The PDK used here is IHP SG13G2 with a modified .lib file: the timing, capacitance and power values were changed, while the .lef, .gds and wire RC files are unchanged. All results below are for the modified .lib, and differ from what the original PDK gives.

<file path="config.mk">
export PLATFORM = ihp-sg13g2
export DESIGN_NAME = fsk_encoder
export DESIGN_NICKNAME = d
export VERILOG_FILES = /design/src/rtl/fsk_pkg.sv /design/src/rtl/code_sep.sv /design/src/rtl/fsk_encoder.sv
export SDC_FILE = /design/constraint.sdc
export NUM_CORES = 1
export LEC_CHECK = 0
export ABC_AREA = 1
export ABC_CLOCK_PERIOD_IN_PS = 800
export BUFFER_PORTS_ARGS = -buffer_cell sg13g2_buf_2
export CAP_MARGIN = 5
export CORE_UTILIZATION = 49
export CTS_BUF_LIST = sg13g2_buf_4
export CTS_CLUSTER_SIZE = 8
export DETAILED_ROUTE_END_ITERATION = 8
export LIB_FILES = /design/modified/sg13g2_stdcell_typ_1p20V_25C.lib
export PLACE_DENSITY_LB_ADDON = 0.05
export SETUP_SLACK_MARGIN = 0.1
export SYNTH_ARGS = -nofsm -noshare
export SYNTH_HDL_FRONTEND = slang
export SYNTH_SLANG_ARGS = --single-unit
</file>
<file path="constraint.sdc">
create_clock -name quickclk -period 0.8 [get_ports quickclk]
set_clock_uncertainty 0.1 [all_clocks]
set_input_delay 0.16 -clock quickclk [delete_from_list [all_inputs] [get_ports quickclk]]
set_output_delay 0.16 -clock quickclk [all_outputs]
set_load 0.01 [all_outputs]
</file>
<file path="src/rtl/fsk_pkg.sv">
`default_nettype none
// ============================================================================
//  Module      : fsk_pkg
//  Description : Shared types and constants for the FSK encoder. Holds the
//                frame FSM state type, the frame lengths for the raw and
//                Hamming(15,11) formats, the default timing constants and
//                the Hamming encoder used when FSK_HAMMING_EN is defined.
//  Revision    : 1.0 - initial release
// ============================================================================
package fsk_pkg;

    typedef enum logic [0:0] {
        IDLE = 1'b0,
        SEND = 1'b1
    } state_t;

    localparam int FRAME_LEN_HAM = 15;
    localparam int FRAME_LEN_RAW = 11;

    localparam int DEF_BIT_CYCLES   = 64;
    localparam int DEF_F0_HALF      = 8;
    localparam int DEF_F1_HALF      = 4;
    localparam int DEF_CLK_DIV_HALF = 1024;

    // Even-parity Hamming(15,11). Result bit 14 is codeword position 1
    // (sent first), bit 0 is position 15 (sent last).
    function automatic logic [14:0] hamming_encode(input logic [10:0] d);
        logic [15:1] cw;
        cw        = '0;
        cw[3]     = d[0];
        cw[5]     = d[1];
        cw[6]     = d[2];
        cw[7]     = d[3];
        cw[15:9]  = d[10:4];
        cw[1]     = cw[3] ^ cw[5] ^ cw[7] ^ cw[9] ^ cw[11] ^ cw[13] ^ cw[15];
        cw[2]     = cw[3] ^ cw[6] ^ cw[7] ^ cw[10] ^ cw[11] ^ cw[14] ^ cw[15];
        cw[4]     = cw[5] ^ cw[6] ^ cw[7] ^ cw[12] ^ cw[13] ^ cw[14] ^ cw[15];
        cw[8]     = cw[9] ^ cw[10] ^ cw[11] ^ cw[12] ^ cw[13] ^ cw[14] ^ cw[15];
        return {cw[1], cw[2], cw[3], cw[4], cw[5], cw[6], cw[7], cw[8],
                cw[9], cw[10], cw[11], cw[12], cw[13], cw[14], cw[15]};
    endfunction

endpackage : fsk_pkg
`default_nettype wire

</file>
<file path="src/rtl/code_sep.sv">
`default_nettype none
// ============================================================================
//  Module      : code_sep
//  Description : Frame sequencer. Detects a rising edge of send while idle,
//                latches the data word (Hamming encoded when FSK_HAMMING_EN
//                is defined), then shifts it out MSB-first, one bit every
//                BIT_CYCLES clocks.
//  Macro       : FSK_HAMMING_EN - send 15-bit Hamming codeword instead of
//                the 11 raw bits.
//  Ports       : clk        - clock, rising edge
//                reset      - asynchronous active-low reset
//                code       - data word, latched on frame start
//                send       - frame request, rising edge sensitive
//                codeout    - current serial bit (0 when idle)
//                sending    - high for the whole frame
//                bit_start  - a new bit begins on the next cycle
//                frame_done - the frame ends on this clock edge
//  Revision    : 1.0 - initial release
// ============================================================================
module code_sep
    import fsk_pkg::*;
#(
    parameter int BIT_CYCLES = DEF_BIT_CYCLES
) (
    input  logic        clk,
    input  logic        reset,
    input  logic [10:0] code,
    input  logic        send,
    output logic        codeout,
    output logic        sending,
    output logic        bit_start,
    output logic        frame_done
);

`ifdef FSK_HAMMING_EN
    localparam int FRAME_LEN = FRAME_LEN_HAM;
`else
    localparam int FRAME_LEN = FRAME_LEN_RAW;
`endif

    localparam int              BW       = (BIT_CYCLES > 1) ? $clog2(BIT_CYCLES) : 1;
    localparam logic [BW-1:0]   BIT_LAST = BW'(BIT_CYCLES - 1);
    localparam logic [3:0]      IDX_LAST = 4'(FRAME_LEN - 1);

    state_t         state;
    logic           send_r;
    logic           send_armed;
    logic [14:0]    shreg;
    logic [BW-1:0]  bit_cnt;
    logic [3:0]     bit_idx;
    logic [14:0]    load_word;
    logic           accept;
    logic           bit_end;
    logic           last_bit;

    // Frame is left-aligned so the first bit to send is always bit 14.
`ifdef FSK_HAMMING_EN
    assign load_word = hamming_encode(code);
`else
    assign load_word = {code, 4'b0000};
`endif

    // send_armed blocks the first cycle after reset: that cycle only records
    // the level of send, so a send held high through reset is not an edge.
    assign accept     = (state == IDLE) && send_armed && send && !send_r;
    assign bit_end    = (state == SEND) && (bit_cnt == BIT_LAST);
    assign last_bit   = (bit_idx == IDX_LAST);
    assign bit_start  = accept || (bit_end && !last_bit);
    assign frame_done = bit_end && last_bit;

    always_ff @(posedge clk or negedge reset) begin
        if (!reset) begin
            state      <= IDLE;
            send_r     <= 1'b0;
            send_armed <= 1'b0;
            shreg      <= '0;
            bit_cnt    <= '0;
            bit_idx    <= '0;
            codeout    <= 1'b0;
            sending    <= 1'b0;
        end else begin
            // Edges seen while sending are consumed here and never queued.
            send_r     <= send;
            send_armed <= 1'b1;
            case (state)
                IDLE: begin
                    if (accept) begin
                        state   <= SEND;
                        codeout <= load_word[14];
                        shreg   <= {load_word[13:0], 1'b0};
                        bit_cnt <= '0;
                        bit_idx <= '0;
                        sending <= 1'b1;
                    end
                end
                SEND: begin
                    if (bit_end) begin
                        bit_cnt <= '0;
                        if (last_bit) begin
                            state   <= IDLE;
                            codeout <= 1'b0;
                            sending <= 1'b0;
                            bit_idx <= '0;
                        end else begin
                            bit_idx <= bit_idx + 4'd1;
                            codeout <= shreg[14];
                            shreg   <= {shreg[13:0], 1'b0};
                        end
                    end else begin
                        bit_cnt <= bit_cnt + 1'b1;
                    end
                end
                default: state <= IDLE;
            endcase
        end
    end

endmodule : code_sep
`default_nettype wire

</file>
<file path="src/rtl/fsk_encoder.sv">
`default_nettype none
// ============================================================================
//  Module      : fsk_encoder
//  Description : Serial FSK transmitter. Sends an 11-bit word (or its
//                Hamming(15,11) codeword) as a burst of tones: each bit lasts
//                BIT_CYCLES clocks, a 1 toggles the line every F1_HALF clocks,
//                a 0 every F0_HALF clocks. Also provides a free-running
//                divided clock for the upstream word source.
//  Macro       : FSK_HAMMING_EN - transmit the Hamming(15,11) codeword.
//  Ports       : quickclk - sole clock, rising edge
//                reset    - asynchronous active-low reset
//                code     - 11-bit data word
//                send     - frame request, rising edge sensitive
//                outclk   - quickclk / (2*CLK_DIV_HALF), 50% duty
//                codeout  - current serial bit
//                sending  - high while a frame is in progress
//                fsk_out  - modulated line output
//  Revision    : 1.0 - initial release
// ============================================================================
module fsk_encoder
    import fsk_pkg::*;
#(
    parameter int BIT_CYCLES   = DEF_BIT_CYCLES,
    parameter int F0_HALF      = DEF_F0_HALF,
    parameter int F1_HALF      = DEF_F1_HALF,
    parameter int CLK_DIV_HALF = DEF_CLK_DIV_HALF
) (
    input  logic        quickclk,
    input  logic        reset,
    input  logic [10:0] code,
    input  logic        send,
    output logic        outclk,
    output logic        codeout,
    output logic        sending,
    output logic        fsk_out
);

    localparam int              DW       = (CLK_DIV_HALF > 1) ? $clog2(CLK_DIV_HALF) : 1;
    localparam int              TMAX     = (F0_HALF > F1_HALF) ? F0_HALF : F1_HALF;
    localparam int              TW       = (TMAX > 1) ? $clog2(TMAX) : 1;
    localparam logic [DW-1:0]   DIV_LAST = DW'(CLK_DIV_HALF - 1);
    localparam logic [TW-1:0]   F0_LAST  = TW'(F0_HALF - 1);
    localparam logic [TW-1:0]   F1_LAST  = TW'(F1_HALF - 1);

    logic [DW-1:0]  div_cnt;
    logic [TW-1:0]  tone_cnt;
    logic [TW-1:0]  tone_last;
    logic           bit_start;
    logic           frame_done;

    code_sep #(
        .BIT_CYCLES (BIT_CYCLES)
    ) u_code_sep (
        .clk        (quickclk),
        .reset      (reset),
        .code       (code),
        .send       (send),
        .codeout    (codeout),
        .sending    (sending),
        .bit_start  (bit_start),
        .frame_done (frame_done)
    );

    // Free-running divider, unaffected by frame activity.
    always_ff @(posedge quickclk or negedge reset) begin
        if (!reset) begin
            div_cnt <= '0;
            outclk  <= 1'b0;
        end else if (div_cnt == DIV_LAST) begin
            div_cnt <= '0;
            outclk  <= ~outclk;
        end else begin
            div_cnt <= div_cnt + 1'b1;
        end
    end

    // codeout is the bit currently on the line, so it selects the tone.
    assign tone_last = codeout ? F1_LAST : F0_LAST;

    // Tone restarts high in the first cycle of every bit.
    always_ff @(posedge quickclk or negedge reset) begin
        if (!reset) begin
            tone_cnt <= '0;
            fsk_out  <= 1'b0;
        end else if (bit_start) begin
            tone_cnt <= '0;
            fsk_out  <= 1'b1;
        end else if (frame_done || !sending) begin
            tone_cnt <= '0;
            fsk_out  <= 1'b0;
        end else if (tone_cnt == tone_last) begin
            tone_cnt <= '0;
            fsk_out  <= ~fsk_out;
        end else begin
            tone_cnt <= tone_cnt + 1'b1;
        end
    end

endmodule : fsk_encoder
`default_nettype wire

</file>
<file path="ihp-sg13g2_excerpts/config.mk">
# From ihp-sg13g2/config.mk (excerpt)
# The design's config.mk overrides what is set with ?=.
export DONT_USE_CELLS += \
sg13g2_lgcp_1 \
sg13g2_sighold \
sg13g2_slgcp_1 \
sg13g2_dfrbp_2
export IO_PLACER_V ?= Metal2
export IO_PLACER_H ?= Metal3
export MIN_ROUTING_LAYER    ?= Metal2
export MAX_ROUTING_LAYER    ?= Metal5
</file>
<file path="ihp-sg13g2_excerpts/tech.lef">
# From ihp-sg13g2/lef/sg13g2_tech.lef (excerpt)
LAYER Metal2
  TYPE ROUTING ;
  DIRECTION VERTICAL ;
  PITCH 0.48 ;
  WIDTH 0.20 ;
END Metal2
LAYER Metal3
  TYPE ROUTING ;
  DIRECTION HORIZONTAL ;
  PITCH 0.42 ;
  WIDTH 0.20 ;
END Metal3
LAYER Metal4
  TYPE ROUTING ;
  DIRECTION VERTICAL ;
  PITCH 0.48 ;
  WIDTH 0.20 ;
END Metal4
LAYER Metal5
  TYPE ROUTING ;
  DIRECTION HORIZONTAL ;
  PITCH 0.42 ;
  WIDTH 0.20 ;
END Metal5
# From ihp-sg13g2/lef/sg13g2_stdcell.lef (excerpt)
SITE CoreSite
  CLASS CORE ;
  SIZE 0.48 BY 3.78 ;
END CoreSite
</file>
<file path="ihp-sg13g2_excerpts/setRC.tcl">
# From ihp-sg13g2/setRC.tcl (excerpt)
# Resistance in kohm and capacitance in pF, per um of wire. Final timing uses extracted values instead.
set_layer_rc -layer Metal2 -resistance 2.53519E-03 -capacitance 1.69121E-04
set_layer_rc -layer Metal3 -resistance 1.54329E-03 -capacitance 1.82832E-04
set_layer_rc -layer Metal4 -resistance 6.31424E-04 -capacitance 1.66454E-04
set_layer_rc -layer Metal5 -resistance 6.84051E-04 -capacitance 8.57431E-05
set_wire_rc -signal -resistance 2.07259E-03 -capacitance 1.73072E-04
set_wire_rc -clock -resistance 2.48603E-03 -capacitance 1.44812E-04
</file>
<file path="ihp-sg13g2_excerpts/modified/cells.lib">
/* modified .lib (not the original values) */
/* An excerpt, not the whole library; the values are the modified ones that the flow read. It holds,
   for a selection of cell families, the type with the most total area after synthesis of run 1. It
   also covers part of the worst setup path after synthesis of run 1. Delay tables are given for
   some arcs of that path, cut to the rows and columns near its slews and loads. The other tables
   are samples, cut to their first index points. Everything else is left out. */
/* /design/modified/sg13g2_stdcell_typ_1p20V_25C.lib (modified) */
library (sg13g2_stdcell_typ_1p20V_25C) {
  delay_model : table_lookup;
  capacitive_load_unit (1,pf);
  leakage_power_unit : "1pW";
  time_unit : "1ns";
  voltage_unit : "1V";
  input_threshold_pct_fall : 50;
  input_threshold_pct_rise : 50;
  nom_voltage : 1.2;
  output_threshold_pct_fall : 50;
  output_threshold_pct_rise : 50;
  slew_lower_threshold_pct_fall : 20;
  slew_lower_threshold_pct_rise : 20;
  slew_upper_threshold_pct_fall : 80;
  slew_upper_threshold_pct_rise : 80;
  power_lut_template (POWER_7x7ds1) {
    variable_1 : input_transition_time;
    variable_2 : total_output_net_capacitance;
  }
  lu_table_template (TIMING_DELAY_7x7ds1) {
    variable_1 : input_net_transition;
    variable_2 : total_output_net_capacitance;
  }
  power_lut_template (passive_POWER_7x1ds1) {
    variable_1 : input_transition_time;
  }
  cell (sg13g2_a21oi_1) {
    area : 9.072;
    cell_leakage_power : 101.885;
    pin (Y) {
      direction : "output";
      function : "!((A1*A2)+B1)";
      timing () {
        related_pin : "A1";
        timing_sense : negative_unate;
        timing_type : combinational;
        cell_rise (TIMING_DELAY_7x7ds1) {
          index_1 ("0.0186, 0.0966, 0.174");
          index_2 ("0.001, 0.0234");
          values ( \
            "0.0309607, 0.117944", \
            "0.0479475, 0.139367", \
            "0.0572462, 0.157378" \
          );
        }
      }
    }
    pin (A1) {
      direction : "input";
      capacitance : 0.00265225;
    }
    pin (A2) {
      direction : "input";
      capacitance : 0.00268355;
    }
    pin (B1) {
      direction : "input";
      capacitance : 0.0025329;
    }
  }
  cell (sg13g2_buf_1) {
    area : 7.2576;
    cell_leakage_power : 123.555;
    pin (X) {
      direction : "output";
      function : "A";
      timing () {
        related_pin : "A";
        timing_sense : positive_unate;
        timing_type : combinational;
        cell_rise (TIMING_DELAY_7x7ds1) {
          index_1 ("0.0186, 0.0966");
          index_2 ("0.001, 0.0234, 0.039");
          values ( \
            "0.0288265, 0.0668827, 0.0921568", \
            "0.0481251, 0.0865522, 0.111867" \
          );
        }
      }
    }
    pin (A) {
      direction : "input";
      capacitance : 0.0028066;
    }
  }
  cell (sg13g2_dfrbpq_1) {
    area : 48.9888;
    cell_leakage_power : 301.204;
    pin (Q) {
      direction : "output";
      function : "IQ";
      timing () {
        related_pin : "CLK";
        timing_sense : non_unate;
        timing_type : rising_edge;
        cell_rise (TIMING_DELAY_7x7ds1) {
          index_1 ("0.0186, 0.0966, 0.174");
          index_2 ("0.001, 0.0234");
          values ( \
            "0.140681, 0.1994", \
            "0.174495, 0.233732", \
            "0.197597, 0.256725" \
          );
        }
      }
    }
    pin (CLK) {
      direction : "input";
      capacitance : 0.00238192;
      internal_power () {
        rise_power (passive_POWER_7x1ds1) {
          index_1 ("0.0186, 0.0966");
          values ( \
            "0.0148027, 0.0142851" \
          );
        }
      }
    }
    pin (D) {
      direction : "input";
      capacitance : 0.00122087;
    }
    pin (RESET_B) {
      direction : "input";
      capacitance : 0.00437453;
    }
    ff (IQ,IQN) {
      clear : "RESET_B'";
      clocked_on : "CLK";
      next_state : "D";
    }
  }
  cell (sg13g2_inv_1) {
    area : 5.4432;
    cell_leakage_power : 42.2121;
    pin (Y) {
      direction : "output";
      function : "!(A)";
      timing () {
        related_pin : "A";
        timing_sense : negative_unate;
        timing_type : combinational;
        cell_rise (TIMING_DELAY_7x7ds1) {
          index_1 ("0.0186, 0.0966, 0.174");
          index_2 ("0.001, 0.0234, 0.039");
          values ( \
            "0.0115162, 0.0475423, 0.0717567", \
            "0.0223067, 0.0713322, 0.0965115", \
            "0.0276972, 0.0901768, 0.118293" \
          );
        }
      }
    }
    pin (A) {
      direction : "input";
      capacitance : 0.00346961;
    }
  }
  cell (sg13g2_nand2_1) {
    area : 7.2576;
    cell_leakage_power : 77.9958;
    pin (Y) {
      direction : "output";
      function : "!(A*B)";
      internal_power () {
        related_pin : "B";
        rise_power (POWER_7x7ds1) {
          index_1 ("0.0186, 0.0966, 0.174");
          index_2 ("0.001, 0.0234");
          values ( \
            "0.0038363, 0.00412646", \
            "0.00353628, 0.00385874", \
            "0.00376508, 0.00373746" \
          );
        }
      }
    }
    pin (A) {
      direction : "input";
      capacitance : 0.00297251;
    }
    pin (B) {
      direction : "input";
      capacitance : 0.00306746;
    }
  }
  cell (sg13g2_nand2_2) {
    area : 10.8864;
    pin (Y) {
      direction : "output";
      function : "!(A*B)";
      timing () {
        related_pin : "A";
        timing_sense : negative_unate;
        timing_type : combinational;
        cell_rise (TIMING_DELAY_7x7ds1) {
          index_1 ("0.0186, 0.0966");
          index_2 ("0.001, 0.0468, 0.078");
          values ( \
            "0.0116535, 0.0494151, 0.0741376", \
            "0.022214, 0.0737306, 0.0993111" \
          );
        }
        cell_fall (TIMING_DELAY_7x7ds1) {
          index_1 ("0.0186, 0.0966, 0.174");
          index_2 ("0.001, 0.0468, 0.078");
          values ( \
            "0.0158226, 0.0732376, 0.111141", \
            "0.0277386, 0.0968345, 0.135199", \
            "0.0344619, 0.117331, 0.158048" \
          );
        }
      }
    }
    pin (A) {
      direction : "input";
      capacitance : 0.00575937;
    }
    pin (B) {
      direction : "input";
      capacitance : 0.00588452;
    }
  }
  cell (sg13g2_nand3_1) {
    area : 9.072;
    pin (Y) {
      direction : "output";
      function : "!(A*B*C)";
      timing () {
        related_pin : "B";
        timing_sense : negative_unate;
        timing_type : combinational;
        cell_fall (TIMING_DELAY_7x7ds1) {
          index_1 ("0.0186, 0.0966");
          index_2 ("0.001, 0.0234");
          values ( \
            "0.0303894, 0.107527", \
            "0.0452015, 0.127147" \
          );
        }
      }
    }
    pin (A) {
      direction : "input";
      capacitance : 0.00296616;
    }
    pin (B) {
      direction : "input";
      capacitance : 0.00309977;
    }
    pin (C) {
      direction : "input";
      capacitance : 0.00306855;
    }
  }
  cell (sg13g2_nand4_1) {
    area : 10.8864;
    pin (Y) {
      direction : "output";
      function : "!(A*B*C*D)";
      timing () {
        related_pin : "A";
        timing_sense : negative_unate;
        timing_type : combinational;
        cell_fall (TIMING_DELAY_7x7ds1) {
          index_1 ("0.0186, 0.0966");
          index_2 ("0.001, 0.0234");
          values ( \
            "0.0325711, 0.13464", \
            "0.0474718, 0.153616" \
          );
        }
      }
    }
    pin (A) {
      direction : "input";
      capacitance : 0.00295716;
    }
    pin (B) {
      direction : "input";
      capacitance : 0.00310065;
    }
    pin (C) {
      direction : "input";
      capacitance : 0.00311994;
    }
    pin (D) {
      direction : "input";
      capacitance : 0.00308932;
    }
  }
  cell (sg13g2_nor2_1) {
    area : 7.2576;
    cell_leakage_power : 48.9249;
    pin (Y) {
      direction : "output";
      function : "!(A+B)";
    }
    pin (A) {
      direction : "input";
      capacitance : 0.00374004;
    }
    pin (B) {
      direction : "input";
      capacitance : 0.00359044;
    }
  }
  cell (sg13g2_nor2b_2) {
    area : 12.7008;
    pin (Y) {
      direction : "output";
      function : "!(A+!B_N)";
      timing () {
        related_pin : "A";
        timing_sense : negative_unate;
        timing_type : combinational;
        cell_rise (TIMING_DELAY_7x7ds1) {
          index_1 ("0.0186, 0.0966, 0.174");
          index_2 ("0.001, 0.0468, 0.078");
          values ( \
            "0.0205837, 0.111835, 0.172252", \
            "0.0343746, 0.135503, 0.196013", \
            "0.0413411, 0.158001, 0.219374" \
          );
        }
      }
    }
    pin (A) {
      direction : "input";
      capacitance : 0.00697613;
    }
    pin (B_N) {
      direction : "input";
      capacitance : 0.00329698;
    }
  }
  cell (sg13g2_o21ai_1) {
    area : 9.072;
    cell_leakage_power : 111.443;
    pin (Y) {
      direction : "output";
      function : "!((A1+A2)*B1)";
      timing () {
        related_pin : "A1";
        timing_sense : negative_unate;
        timing_type : combinational;
        cell_rise (TIMING_DELAY_7x7ds1) {
          index_1 ("0.0186, 0.0966, 0.174");
          index_2 ("0.001, 0.0234, 0.039");
          values ( \
            "0.0421101, 0.140885, 0.20852", \
            "0.0600694, 0.1613, 0.229113", \
            "0.0717469, 0.178772, 0.246833" \
          );
        }
      }
      internal_power () {
        related_pin : "B1";
        rise_power (POWER_7x7ds1) {
          index_1 ("0.0186, 0.0966");
          index_2 ("0.001, 0.0234, 0.039");
          values ( \
            "0.0025029, 0.00326191, 0.00325064", \
            "0.00227624, 0.00291308, 0.00297067" \
          );
        }
      }
    }
    pin (A1) {
      direction : "input";
      capacitance : 0.00421444;
    }
    pin (A2) {
      direction : "input";
      capacitance : 0.00417575;
    }
    pin (B1) {
      direction : "input";
      capacitance : 0.00401204;
    }
  }
  cell (sg13g2_or2_1) {
    area : 9.072;
    cell_leakage_power : 104.554;
    pin (X) {
      direction : "output";
      function : "(A+B)";
      timing () {
        related_pin : "B";
        timing_sense : positive_unate;
        timing_type : combinational;
        cell_fall (TIMING_DELAY_7x7ds1) {
          index_1 ("0.0186, 0.0966");
          index_2 ("0.001, 0.0234");
          values ( \
            "0.047309, 0.0829373", \
            "0.0648874, 0.100992" \
          );
        }
      }
    }
    pin (A) {
      direction : "input";
      capacitance : 0.00232062;
    }
    pin (B) {
      direction : "input";
      capacitance : 0.00215929;
    }
  }
  cell (sg13g2_tiehi) {
    area : 7.2576;
    cell_leakage_power : 47.0335;
    pin (L_HI) {
      direction : "output";
      function : "1";
    }
  }
  cell (sg13g2_xnor2_1) {
    area : 14.5152;
    cell_leakage_power : 167.5;
    pin (Y) {
      direction : "output";
      function : "!(A^B)";
      timing () {
        related_pin : "A";
        timing_sense : non_unate;
        timing_type : combinational;
        cell_rise (TIMING_DELAY_7x7ds1) {
          index_1 ("0.0186, 0.0966, 0.174");
          index_2 ("0.001, 0.0234");
          values ( \
            "0.0429729, 0.147268", \
            "0.0647309, 0.172681", \
            "0.0782473, 0.19463" \
          );
        }
      }
    }
    pin (A) {
      direction : "input";
      capacitance : 0.0059591;
    }
    pin (B) {
      direction : "input";
      capacitance : 0.00539361;
    }
  }
}
</file>
Results with the modified .lib:
Yosys cells after proc, flatten, opt, wreduce, memory -nomap -nowiden. Index checks and enable logic that the tools add are counted. Widths: inputs -> output; s select.

Output and inout bits: 4. Logic and storage cells: 73. Input bits: 14. Register bits after elaboration: 45.

Bitwise gates (word level): 3. $add $sub $neg: 4. Equality and inequality tests: 8. Muxes and demuxes: 31. Reduce and logical (&&, ||, !) cells: 15.

Operators by type and width (count): $mux 15 (3); $pmux 15 s2 (1); $mux 1 (12); $mux 3 (4); $mux 4 (3); $mux 6 (2); $pmux 6 s2 (1); $add 10x1->10 const B (1); $eq 10x10->1 const B (1); $mux 10 (1); $pmux 4 s2 (1); $add 6x1->6 const B (1); $eq 6x6->1 const B (1); $logic_and 1x1->1 (6); $ne 2x2->1 const B (3); $pmux 1 s2 (3); $reduce_and 3->1 (2); $add 4x1->4 const B (1); $eq 4x4->1 const B (1); $add 3x1->3 const B (1); $eq 3x3->1 (1); $logic_not 1->1 (3); $not 1->1 (3); $reduce_bool 3->1 (1); 3 further kinds (4).

Longest topological paths before layout. Gate-level depths: netlist of run 1.

Depth in word-level cells: 6. Depth in mapped cells: 9. Depth with buffers taken out: 9.

By module. From an unflattened synthesis of run 1, not the netlist that was laid out.

Cell total of the unflattened synthesis: 209. Area total of the unflattened synthesis: 3496.3 µm².

Modules (own cells, without submodules): code_sep (sequential area each 1224.7 µm², cells an instance 152, area each 2358.7 µm², instances 1); fsk_encoder (sequential area each 734.8 µm², cells an instance 57, area each 1137.6 µm², instances 1).

Worst setup path before layout of run 1. OpenSTA, ideal clock, no wires.

Kind: flip-flop to flip-flop. From: register div_cnt[0]. To: register div_cnt[9]. Stages on the path, launching flop included: 8. Arrival: 0.578 ns. Setup time: 0.101 ns. Buffers on the path: 0. Setup slack: 0.021 ns. Required time: 0.599 ns. Period minus slack after synthesis: 0.779 ns. Path through: dfrbpq_1 nand3_1 nor2b_2 nand4_1 nor2b_2 nand2_2 or2_1 nand2_2.

Cells in the longest elaborated chain, start to end: 2. Elaborated cells between the ends (all ways): 3. Classes of those cells: add/sub (1); eq/ne (1); mux (1).

RTL lines: start, declared (line fsk_encoder.sv:45) `logic [DW-1:0] div_cnt;`; start signal, assigned (line fsk_encoder.sv:73) `div_cnt <= div_cnt + 1'b1;`; $add 10x1->10 or $eq 10x10->1 (tied branches) (line fsk_encoder.sv:73, fsk_encoder.sv:69); $mux 10 * (line fsk_encoder.sv:69) `end else if (div_cnt == DIV_LAST) begin`.

Mark *: on every way between the ends. The rest lies on a longest branch, timed or not. A chain may end at the register's enable or synchronous reset.

Worst setup path after layout of run 1.
From: register u_code_sep.bit_cnt[2]. To: register u_code_sep.bit_cnt[5].

Cells in the longest elaborated chain, start to end: 4. Elaborated cells between the ends (all ways): 5. Classes of those cells: add/sub (1); eq/ne (1); mux (2); reduce/logical (1).

RTL lines: start, declared (line code_sep.sv:49) `logic [BW-1:0] bit_cnt;`; start signal, assigned (line code_sep.sv:110) `bit_cnt <= bit_cnt + 1'b1;`; parallel branches: the longest is 2 deep, another holds $add 6x1->6; $mux 6 * (line code_sep.sv:97) `if (bit_end) begin`; $pmux 6 s2 * (line code_sep.sv:85) `case (state)`.

Every way passes the cells marked *.

Cells and area after synthesis of run 1, for the excerpt's cell types.
Cells by type: dfrbpq_1 (count 40, total area 1959.6 µm²); o21ai_1 (count 33, total area 299.4 µm²); nand2_1 (count 39, total area 283.0 µm²); nand3_1 (count 14, total area 127.0 µm²); inv_1 (count 20, total area 108.9 µm²); nand4_1 (count 7, total area 76.2 µm²); xnor2_1 (count 5, total area 72.6 µm²); a21oi_1 (count 5, total area 45.4 µm²); nor2_1 (count 6, total area 43.5 µm²); nor2b_2 (count 3, total area 38.1 µm²); buf_1 (count 5, total area 36.3 µm²); nand2_2 (count 3, total area 32.7 µm²); or2_1 (count 1, total area 9.1 µm²); tiehi (count 1, total area 7.3 µm²); other types (5) (count 18, total area 181.4 µm²); total (count 200, total area 3320.4 µm²).

Slew, load and delay along the worst setup path after synthesis of run 1. OpenSTA, ideal clock, no wires.

Kind: flip-flop to flip-flop. Launch clock arrival: 0.0000 ns.

Arcs: dfrbpq_1 (arc CLK to Q, edge in and out rise to rise, slew at the input 0.0000 ns, fanout 4, load 0.0150 pF, arc delay 0.1692 ns, arrival at the output 0.1692 ns); nand3_1 (arc B to Y, edge in and out rise to fall, slew at the input 0.0638 ns, fanout 3, load 0.0149 pF, arc delay 0.0886 ns, arrival at the output 0.2578 ns); nor2b_2 (arc A to Y, edge in and out fall to rise, slew at the input 0.0837 ns, fanout 4, load 0.0145 pF, arc delay 0.0615 ns, arrival at the output 0.3193 ns); nand4_1 (arc A to Y, edge in and out rise to fall, slew at the input 0.0582 ns, fanout 2, load 0.0122 pF, arc delay 0.0920 ns, arrival at the output 0.4113 ns); nor2b_2 (arc A to Y, edge in and out fall to rise, slew at the input 0.0969 ns, fanout 4, load 0.0174 pF, arc delay 0.0706 ns, arrival at the output 0.4819 ns); nand2_2 (arc A to Y, edge in and out rise to fall, slew at the input 0.0666 ns, fanout 2, load 0.0050 pF, arc delay 0.0289 ns, arrival at the output 0.5108 ns); or2_1 (arc B to X, edge in and out fall to fall, slew at the input 0.0208 ns, fanout 1, load 0.0057 pF, arc delay 0.0552 ns, arrival at the output 0.5660 ns); nand2_2 (arc A to Y, edge in and out fall to rise, slew at the input 0.0197 ns, fanout 1, load 0.0012 pF, arc delay 0.0120 ns, arrival at the output 0.5780 ns).

Arrival: 0.5780 ns. Required time: 0.5989 ns. Setup slack: 0.0209 ns.

Results with the modified .lib:
==> flow_metrics.env, run 1 <==
export IMPL_hold_viol_final=0
export IMPL_tightestPinTransition_ns=0.118
export IMPL_final_antenna_net_count=0
export IMPL_detail_route_wl_per_cell_um=19.8
export IMPL_crit_top_cell="buf_1"
export IMPL_slowest_delay_ns=0.16
export IMPL_grt_max_degree=9
export IMPL_slew_headroom_pct=95.3
export IMPL_hp_start="code[0]"
export IMPL_fp_dieW_um=117
export IMPL_status="complete, no violations"
export IMPL_drv_fanout=0
export IMPL_clock_latency_ns=0.12
export IMPL_min_period_ns=0.763
export IMPL_ir_worst_vdd_mv=14.2
export IMPL_synth_avg_cell_area_um2=16.6
export IMPL_setup_violations=0
export IMPL_initial_utilization_pct=51.3
export IMPL_synthXorXnorAreaFrac_pct=3.50
export IMPL_power_total_mw=4.96
export IMPL_synth_comb_area_leader="simple AND/OR/NAND/NOR gates"
export IMPL_grt_pass1_vias=1513
export IMPL_r2r_start="u_code_sep.bit_cnt[2]$_DFFE_PN0P_"
export IMPL_fin_tns_setup_ns=0
export IMPL_synthFlopType="dfrbpq_1"
export IMPL_synth_top_cell_by_area="dfrbpq_1"
export IMPL_drv_slew=0
export IMPL_cap_violations=0
export IMPL_yosys_warnings=1
export IMPL_dp_hpwl_um=3700
export IMPL_required_ns=0.72
export IMPL_layout_drive_gt1_share_pct=23.2
export IMPL_drc_errors=0
export IMPL_synth_area_top_cells="dfrbpq_1, o21ai_1, nand2_1, nand3_1, inv_1"
export IMPL_grt_pass1_wl_um=8830
export IMPL_die_area_mm2=0.0138
export IMPL_layout_area_seq_mm2=0.00197
export IMPL_num_fill_cells=337
export IMPL_synth_compound_area_share_pct=10.4
export IMPL_synthCells=200
export IMPL_syn_area_mm2=0.00332
export IMPL_synth_common_cells="dfrbpq_1, nand2_1, o21ai_1"
export IMPL_critPathLaunch="u_code_sep.bit_cnt[2]$_DFFE_PN0P_"
export IMPL_syn2layout_area_growth_pct=22.1
export IMPL_utilization_pct=62.6
export IMPL_seq_area_frac_synth_pct=59.0
export IMPL_synth_simple_area_share_pct=21.9
export IMPL_track_usage_pct=5.77
export IMPL_fmax_ghz=1.31
export IMPL_dp_cells=231
export IMPL_synthMuxAreaShare_pct=0
export IMPL_antenna_cells=0
export IMPL_yosysMostFrequentCell="dfrbpq_1"
export IMPL_worstSetupPathType="flop to flop"
export IMPL_pin_count=18
export IMPL_powerDensity_mw_per_mm2=1220
export IMPL_whs_ns=0.0517
export IMPL_p_leak_nw=142
export IMPL_antenna_found_initial=0
export IMPL_yosysUniqueCellTypes=19
export IMPL_cts_htree_levels=3
export IMPL_multi_input_area_mm2=0.00122
export IMPL_n_tap_cell=0
export IMPL_dr_pass1_iters=4
export IMPL_coreArea_mm2=0.00648
export IMPL_std_cell_rows=21
export IMPL_viasPerCell=5.58
export IMPL_hold_class="input port to flop"
export IMPL_cp_end_kind="flop"
export IMPL_dieHeight_um=117
export IMPL_clk_path_buf_depth=2
export IMPL_globalplace_congestion=0.483
export IMPL_crit_path_start_kind="flop"
export IMPL_period_share_pct=95.4
export IMPL_synth_top_area_share_pct=59.0
export IMPL_drt_iter0_drc=111
export IMPL_slowest_stage="dfrbpq_2"
export IMPL_cp_max_fo=4
export IMPL_gr_total_overflow=0
export IMPL_clk_pin_slew_worst_paths_ns=0.02
export IMPL_cts_sinks=40
export IMPL_crit_arrival_ns=0.68
export IMPL_num_vias=1518
export IMPL_tritoncts="done"
export IMPL_rsz0062_at_grt="true"
export IMPL_fin_nets=282
export IMPL_cts_buffers_inserted=9
export IMPL_ys_seq_elements=40
export IMPL_portBuffers=17
export IMPL_drt_wl_total_um=5380
export IMPL_synthesis_nets=214
export IMPL_cts_root_buf="buf_4"
export IMPL_fin_cells=272
export IMPL_crit_chain="nand3_1 > nor2b_2 > buf_1 > buf_1 > buf_1 > buf_1 > buf_1 > a21oi_2 > a21oi_2"
-- critical path, delay by kind of cell, from the launching register on --
kind                   cells  cell delay, ns
AO/OA/AOI/OAI              2            0.08
buffers and inverters      5            0.20
flip-flops                 1            0.16
AND/OR/NAND/NOR            2            0.13
-- state kept, by name, summed over array words and instances (netlist names) --
| name | count |
|---|---|
| div_cnt | 10 |
| u_code_sep.shreg | 10 |
| u_code_sep.bit_cnt | 6 |
| u_code_sep.bit_idx | 4 |
| tone_cnt | 3 |
| fsk_out | 1 |
| outclk | 1 |
| u_code_sep.codeout | 1 |
| u_code_sep.send_armed | 1 |
| u_code_sep.send_r | 1 |
| u_code_sep.sending | 1 |
| u_code_sep.state | 1 |
-- report_power, final --
group | switching [mW] | internal [mW]
Combinational | 0.0294 | 0.0653
Sequential | 0.000956 | 3.55
Clock | 0.446 | 0.871
Total | 0.476 | 4.49
-- placed cells by master, fill, tap and decap left out, types with 3 or more instances in the layout --
cell / n
nor2b_2: 3
nand4_1: 7
xor2_1: 3
inv_1: 26
nand2_1: 34
xnor2_1: 5
buf_4: 12
dfrbpq_1: 34
nand3_1: 14
nand2_2: 8
o21ai_1: 33
nor2_1: 4
a21oi_1: 3
buf_2: 27
buf_1: 30
dfrbpq_2: 6
nand2b_1: 11
-- per-layer routing --
layer   vias up  wire [µm]  GRT usage [%]
Metal2      654       3210           15.9
Metal3       41       2040           8.15
Metal5        -          0              0
Metal1      823          -              -
Metal4        0        132         0.0346
-- what timing repair did --
item | in CTS | in global routing
pin swaps | 2 | 7
resized for setup | 3 | 11
endpoints found under the setup margin | 23 | 32
cloned | 0 | 0
hold buffers | 1 | 0
setup buffers | 20 | 5
hold endpoints to repair | 1 | 0
-- metrics by stage --
step           worst slack, ns  area, µm²
6_report                0.0369       4060
5_1_grt               -0.00759       4060
4_1_cts                 0.0488       3970
3_5_place_dp            0.0131       3640
3_3_place_gp            0.0368       3640
2_1_floorplan           0.0383       3350
-- cells by family after synthesis --
kind of cell	count (synthesis)
xor+xnor	8
simple gates	86
other cells	1
buf+inv	27
compound gates	38
flops	40
-- final timing paths --
kind | cells past startpoint | endpoint | slack (ns)
worst max register to register | 9 | u_code_sep.bit_cnt[5]$_DFFE_PN0P_ | 0.04
min in group asynchronous | 1 | tone_cnt[2]$_DFF_PN0_ | 0.10
worst max-delay path | 9 | u_code_sep.bit_cnt[5]$_DFFE_PN0P_ | 0.04
worst min register to register | 2 | u_code_sep.shreg[6]$_DFFE_PN0P_ | 0.13
worst min-delay path | 3 | u_code_sep.shreg[5]$_DFFE_PN0P_ | 0.05
max in group asynchronous | 3 | u_code_sep.shreg[6]$_DFFE_PN0P_ | 0.32
-- area by class of cell --
cell class	count	area share (%)
clock buffers	9	3.22
clock inverters	6	0.805
inverters	21	2.95
multi-input cells	132	30.2
flip-flops and latches	40	48.6
tie cells	1	0.179
repair buffers	63	14.0
Note: power is estimated with default switching activity, not from simulation.
==> inputs of run 2 (changes only) <==
Settings changed: ABC_AREA 1 to default, CELL_PAD_IN_SITES_DETAIL_PLACEMENT from default to 1, CELL_PAD_IN_SITES_GLOBAL_PLACEMENT from default to 1, CORE_UTILIZATION 49 to 44, SETUP_SLACK_MARGIN 0.1 to default.
Results with the modified .lib:
==> run 2 against run 1 <==
The flow now finishes with violations (setup timing). Non-clock buffer count unchanged. Worst setup slack got worse by 0.090 ns. Synthesized area fell by 2.0%. Wire length up 10%. Count of clock-buffer cells in the layout unchanged. Combinational power fell by 9.9%. Largest power group unchanged.
==> flow_metrics.env, run 2 <==
export IMPL_portBuffers=17
export IMPL_r2r_start="u_code_sep.bit_cnt[1]$_DFFE_PN0P_"
export IMPL_crit_path_start_kind="flop"
export IMPL_switchingPower_mw=0.512
export IMPL_setup_violations=20
export IMPL_drt_iter0_drc=73
export IMPL_cts_htree_levels=3
export IMPL_dr_pass1_iters=4
export IMPL_fin_cells=248
export IMPL_final_cell_mix="dfrbpq_1, buf_1, buf_2"
export IMPL_cp_max_fo=2
export IMPL_worstSetupPathType="flop to flop"
export IMPL_required_ns=0.72
export IMPL_synth_top_cell_by_area="dfrbpq_1"
export IMPL_layout_drive_gt1_share_pct=20.6
export IMPL_placed_cell_area_mm2=0.00368
export IMPL_num_fill_cells=480
export IMPL_drc_errors=0
export IMPL_gr_total_overflow=0
export IMPL_synth_avg_cell_area_um2=18.7
export IMPL_route_metal3_wl_um=2630
export IMPL_hold_class="input port to flop"
export IMPL_grt_max_degree=9
export IMPL_initial_utilization_pct=45.8
export IMPL_switching_share_pct=10.5
export IMPL_n_tap_cell=0
export IMPL_cp_end_kind="flop"
export IMPL_period_share_pct=107
export IMPL_cts_buffers_inserted=9
export IMPL_r2r_cells=6
export IMPL_fin_nets=257
export IMPL_drt_wl_total_um=5940
export IMPL_dp_hpwl_um=4420
export IMPL_fin_ws_ns=-0.0528
export IMPL_final_antenna_net_count=0
export IMPL_violations="setup timing"
export IMPL_dp_cells=225
export IMPL_powerDensity_mw_per_mm2=1230
export IMPL_detail_route_wl_per_cell_um=24.0
export IMPL_min_to="u_code_sep.shreg[8]$_DFFE_PN0P_"
export IMPL_fin_tns_setup_ns=-0.657
export IMPL_syn2layout_area_growth_pct=21.7
export IMPL_fin_area_mm2=0.00396
export IMPL_final_common_cell="dfrbpq_1"
export IMPL_rsz0062_at_grt="true"
export IMPL_antenna_found_initial=0
export IMPL_synthesis_nets=188
export IMPL_r2r_end="u_code_sep.codeout$_DFFE_PN0P_"
export IMPL_die_area_mm2=0.0146
export IMPL_clk_path_buf_depth=2
export IMPL_route_metal4_wl_um=104
export IMPL_track_usage_pct=6.02
export IMPL_clock_latency_ns=0.13
export IMPL_grt_pass1_wl_um=9590
export IMPL_ys_seq_elements=40
export IMPL_cap_violations=0
export IMPL_synthFlopType="dfrbpq_1"
export IMPL_power_total_mw=4.89
export IMPL_coreArea_mm2=0.00711
export IMPL_clkPwrFrac_pct=27.7
export IMPL_num_vias=1468
export IMPL_hold_depth=3
export IMPL_drv_slew=0
export IMPL_viasPerCell=5.92
export IMPL_slew_headroom_pct=94.1
export IMPL_yosysMostFrequentCell="dfrbpq_1"
export IMPL_synth_common_cells="dfrbpq_1, nor2_1, inv_1"
export IMPL_seq_area_frac_synth_pct=60.2
export IMPL_syn_area_mm2=0.00326
export IMPL_synth_area_top_cells="dfrbpq_1, xnor2_1, nand3_1, a221oi_1, nor2_1"
export IMPL_globalplace_congestion=0.454
export IMPL_reg2reg_slack_ns=-0.05
export IMPL_layout_area_seq_mm2=0.00197
export IMPL_grt_pass1_vias=1581
export IMPL_synth_top_area_share_pct=60.2
export IMPL_synthCells=174
export IMPL_fmax_ghz=1.17
export IMPL_multi_input_area_mm2=0.00117
export IMPL_combPwrFrac_pct=1.7
export IMPL_drv_fanout=0
export IMPL_cts_root_buf="buf_4"
export IMPL_std_cell_rows=22
export IMPL_ir_worst_vdd_mv=36.1
export IMPL_yosys_warnings=1
export IMPL_status="finished with violations"
export IMPL_tritoncts="done"
export IMPL_pin_count=18
export IMPL_antenna_cells=0
export IMPL_clk_pin_slew_worst_paths_ns=0.03
export IMPL_p_leak_nw=156
export IMPL_min_period_ns=0.853
export IMPL_hold_viol_final=0
export IMPL_hp_start="code[3]"
export IMPL_wl_metal2_um=3210
export IMPL_tightestPinTransition_ns=0.147
export IMPL_top_regs="div_cnt: 10 flops, u_code_sep.shreg: 10 flops, u_code_sep.bit_cnt: 6 flops"
export IMPL_yosysUniqueCellTypes=24
export IMPL_dieHeight_um=121
export IMPL_crit_arrival_ns=0.78
export IMPL_cts_sinks=40
export IMPL_p_int_mw=4.38
export IMPL_power_frac_seq_pct=70.5
export IMPL_fp_dieW_um=121
## run 2: cell types whose count changed after synthesis, sizes merged, moves of 2 or more
| cell | delta |
|---|---|
| nand2 | -30 |
| o21ai | -19 |
| nor2 | +12 |
| nand2b | -10 |
| a221oi | +9 |
| xnor2 | +8 |
| inv | -4 |
| nor2b | -3 |
| and2 | +2 |
| and4 | +2 |
## run 2: timing repair
item / CTS / global route
setup endpoints to repair: 17 / 29
cloned: 0 / 0
hold endpoints to repair: 1 / 0
setup buffers: 3 / 6
resized for setup: 4 / 8
hold buffers: 1 / 0
pin swaps: 10 / 9
## run 2: worst max path at each step
stage	from	slack, ns	endpoint	cells past startpoint
2_1_floorplan	u_code_sep.state$_DFF_PN0_	-0.06	u_code_sep.shreg[10]$_DFFE_PN0P_	5
3_3_place_gp	u_code_sep.bit_cnt[2]$_DFFE_PN0P_	-0.02	u_code_sep.shreg[11]$_DFFE_PN0P_	5
3_5_place_dp	u_code_sep.bit_cnt[2]$_DFFE_PN0P_	-0.06	u_code_sep.shreg[7]$_DFFE_PN0P_	5
4_1_cts	u_code_sep.state$_DFF_PN0_	-0.05	u_code_sep.shreg[7]$_DFFE_PN0P_	5
5_1_grt	u_code_sep.bit_cnt[1]$_DFFE_PN0P_	-0.11	u_code_sep.shreg[6]$_DFFE_PN0P_	5
6_report	u_code_sep.bit_cnt[1]$_DFFE_PN0P_	-0.05	u_code_sep.codeout$_DFFE_PN0P_	6
## run 2: logic make-up after synthesis
logic type	synth area share, %
buffers and inverters	4.40
muxes	0.557
and+or+nand+nor	16.9
xor gates and xnor gates	7.58
DFF	60.2
AOI/OAI and AO/OA	10.1
other	0.223
## run 2: critical path, cell delays in order (launching register included)
cell and delay (ns):
dfrbpq_1 0.16, and4_1 0.16, buf_2 0.05, nand3_1 0.07
buf_2 0.07, nand2_2 0.02, mux2_1 0.12
## run 2: area by class of cell
cell class / instances / share of cell area, %
Sequential cell: 40 / 49.6
Multi-Input combinational cell: 111 / 29.4
Timing Repair Buffer: 63 / 14.2
Clock buffer: 9 / 3.30
Inverter: 17 / 2.34
Clock inverter: 7 / 0.962
Tie cell: 1 / 0.183
## run 2: metal layers
metal   vias up  share of wire, %  global-route usage, %
Metal1      769                 -                      -
Metal2      675                54                   15.3
Metal3       24                44                   9.44
Metal4        0               1.8                      0
Metal5        -                 0                      0
## run 2: power groups by stage
stage	Combinational (mW)	Clock (mW)	Sequential [mW]
after floorplan	0.00106	0	3.47
after global placement	0.0731	0	3.47
after detailed placement	0.0807	0	3.47
after CTS	0.0862	1.37	3.45
after global routing	0.0916	1.46	3.45
final	0.0854	1.36	3.45
## run 2: per-stage QoR
step                hold WS, ns  setup WS (ns)  utilization, %
floorplan                0.0890        -0.0601               -
global placement          0.125        -0.0216            51.6
detailed placement        0.129        -0.0572            51.8
CTS                      0.0462        -0.0492            55.1
global route             0.0446         -0.111            55.8
finish                   0.0514        -0.0528            55.8
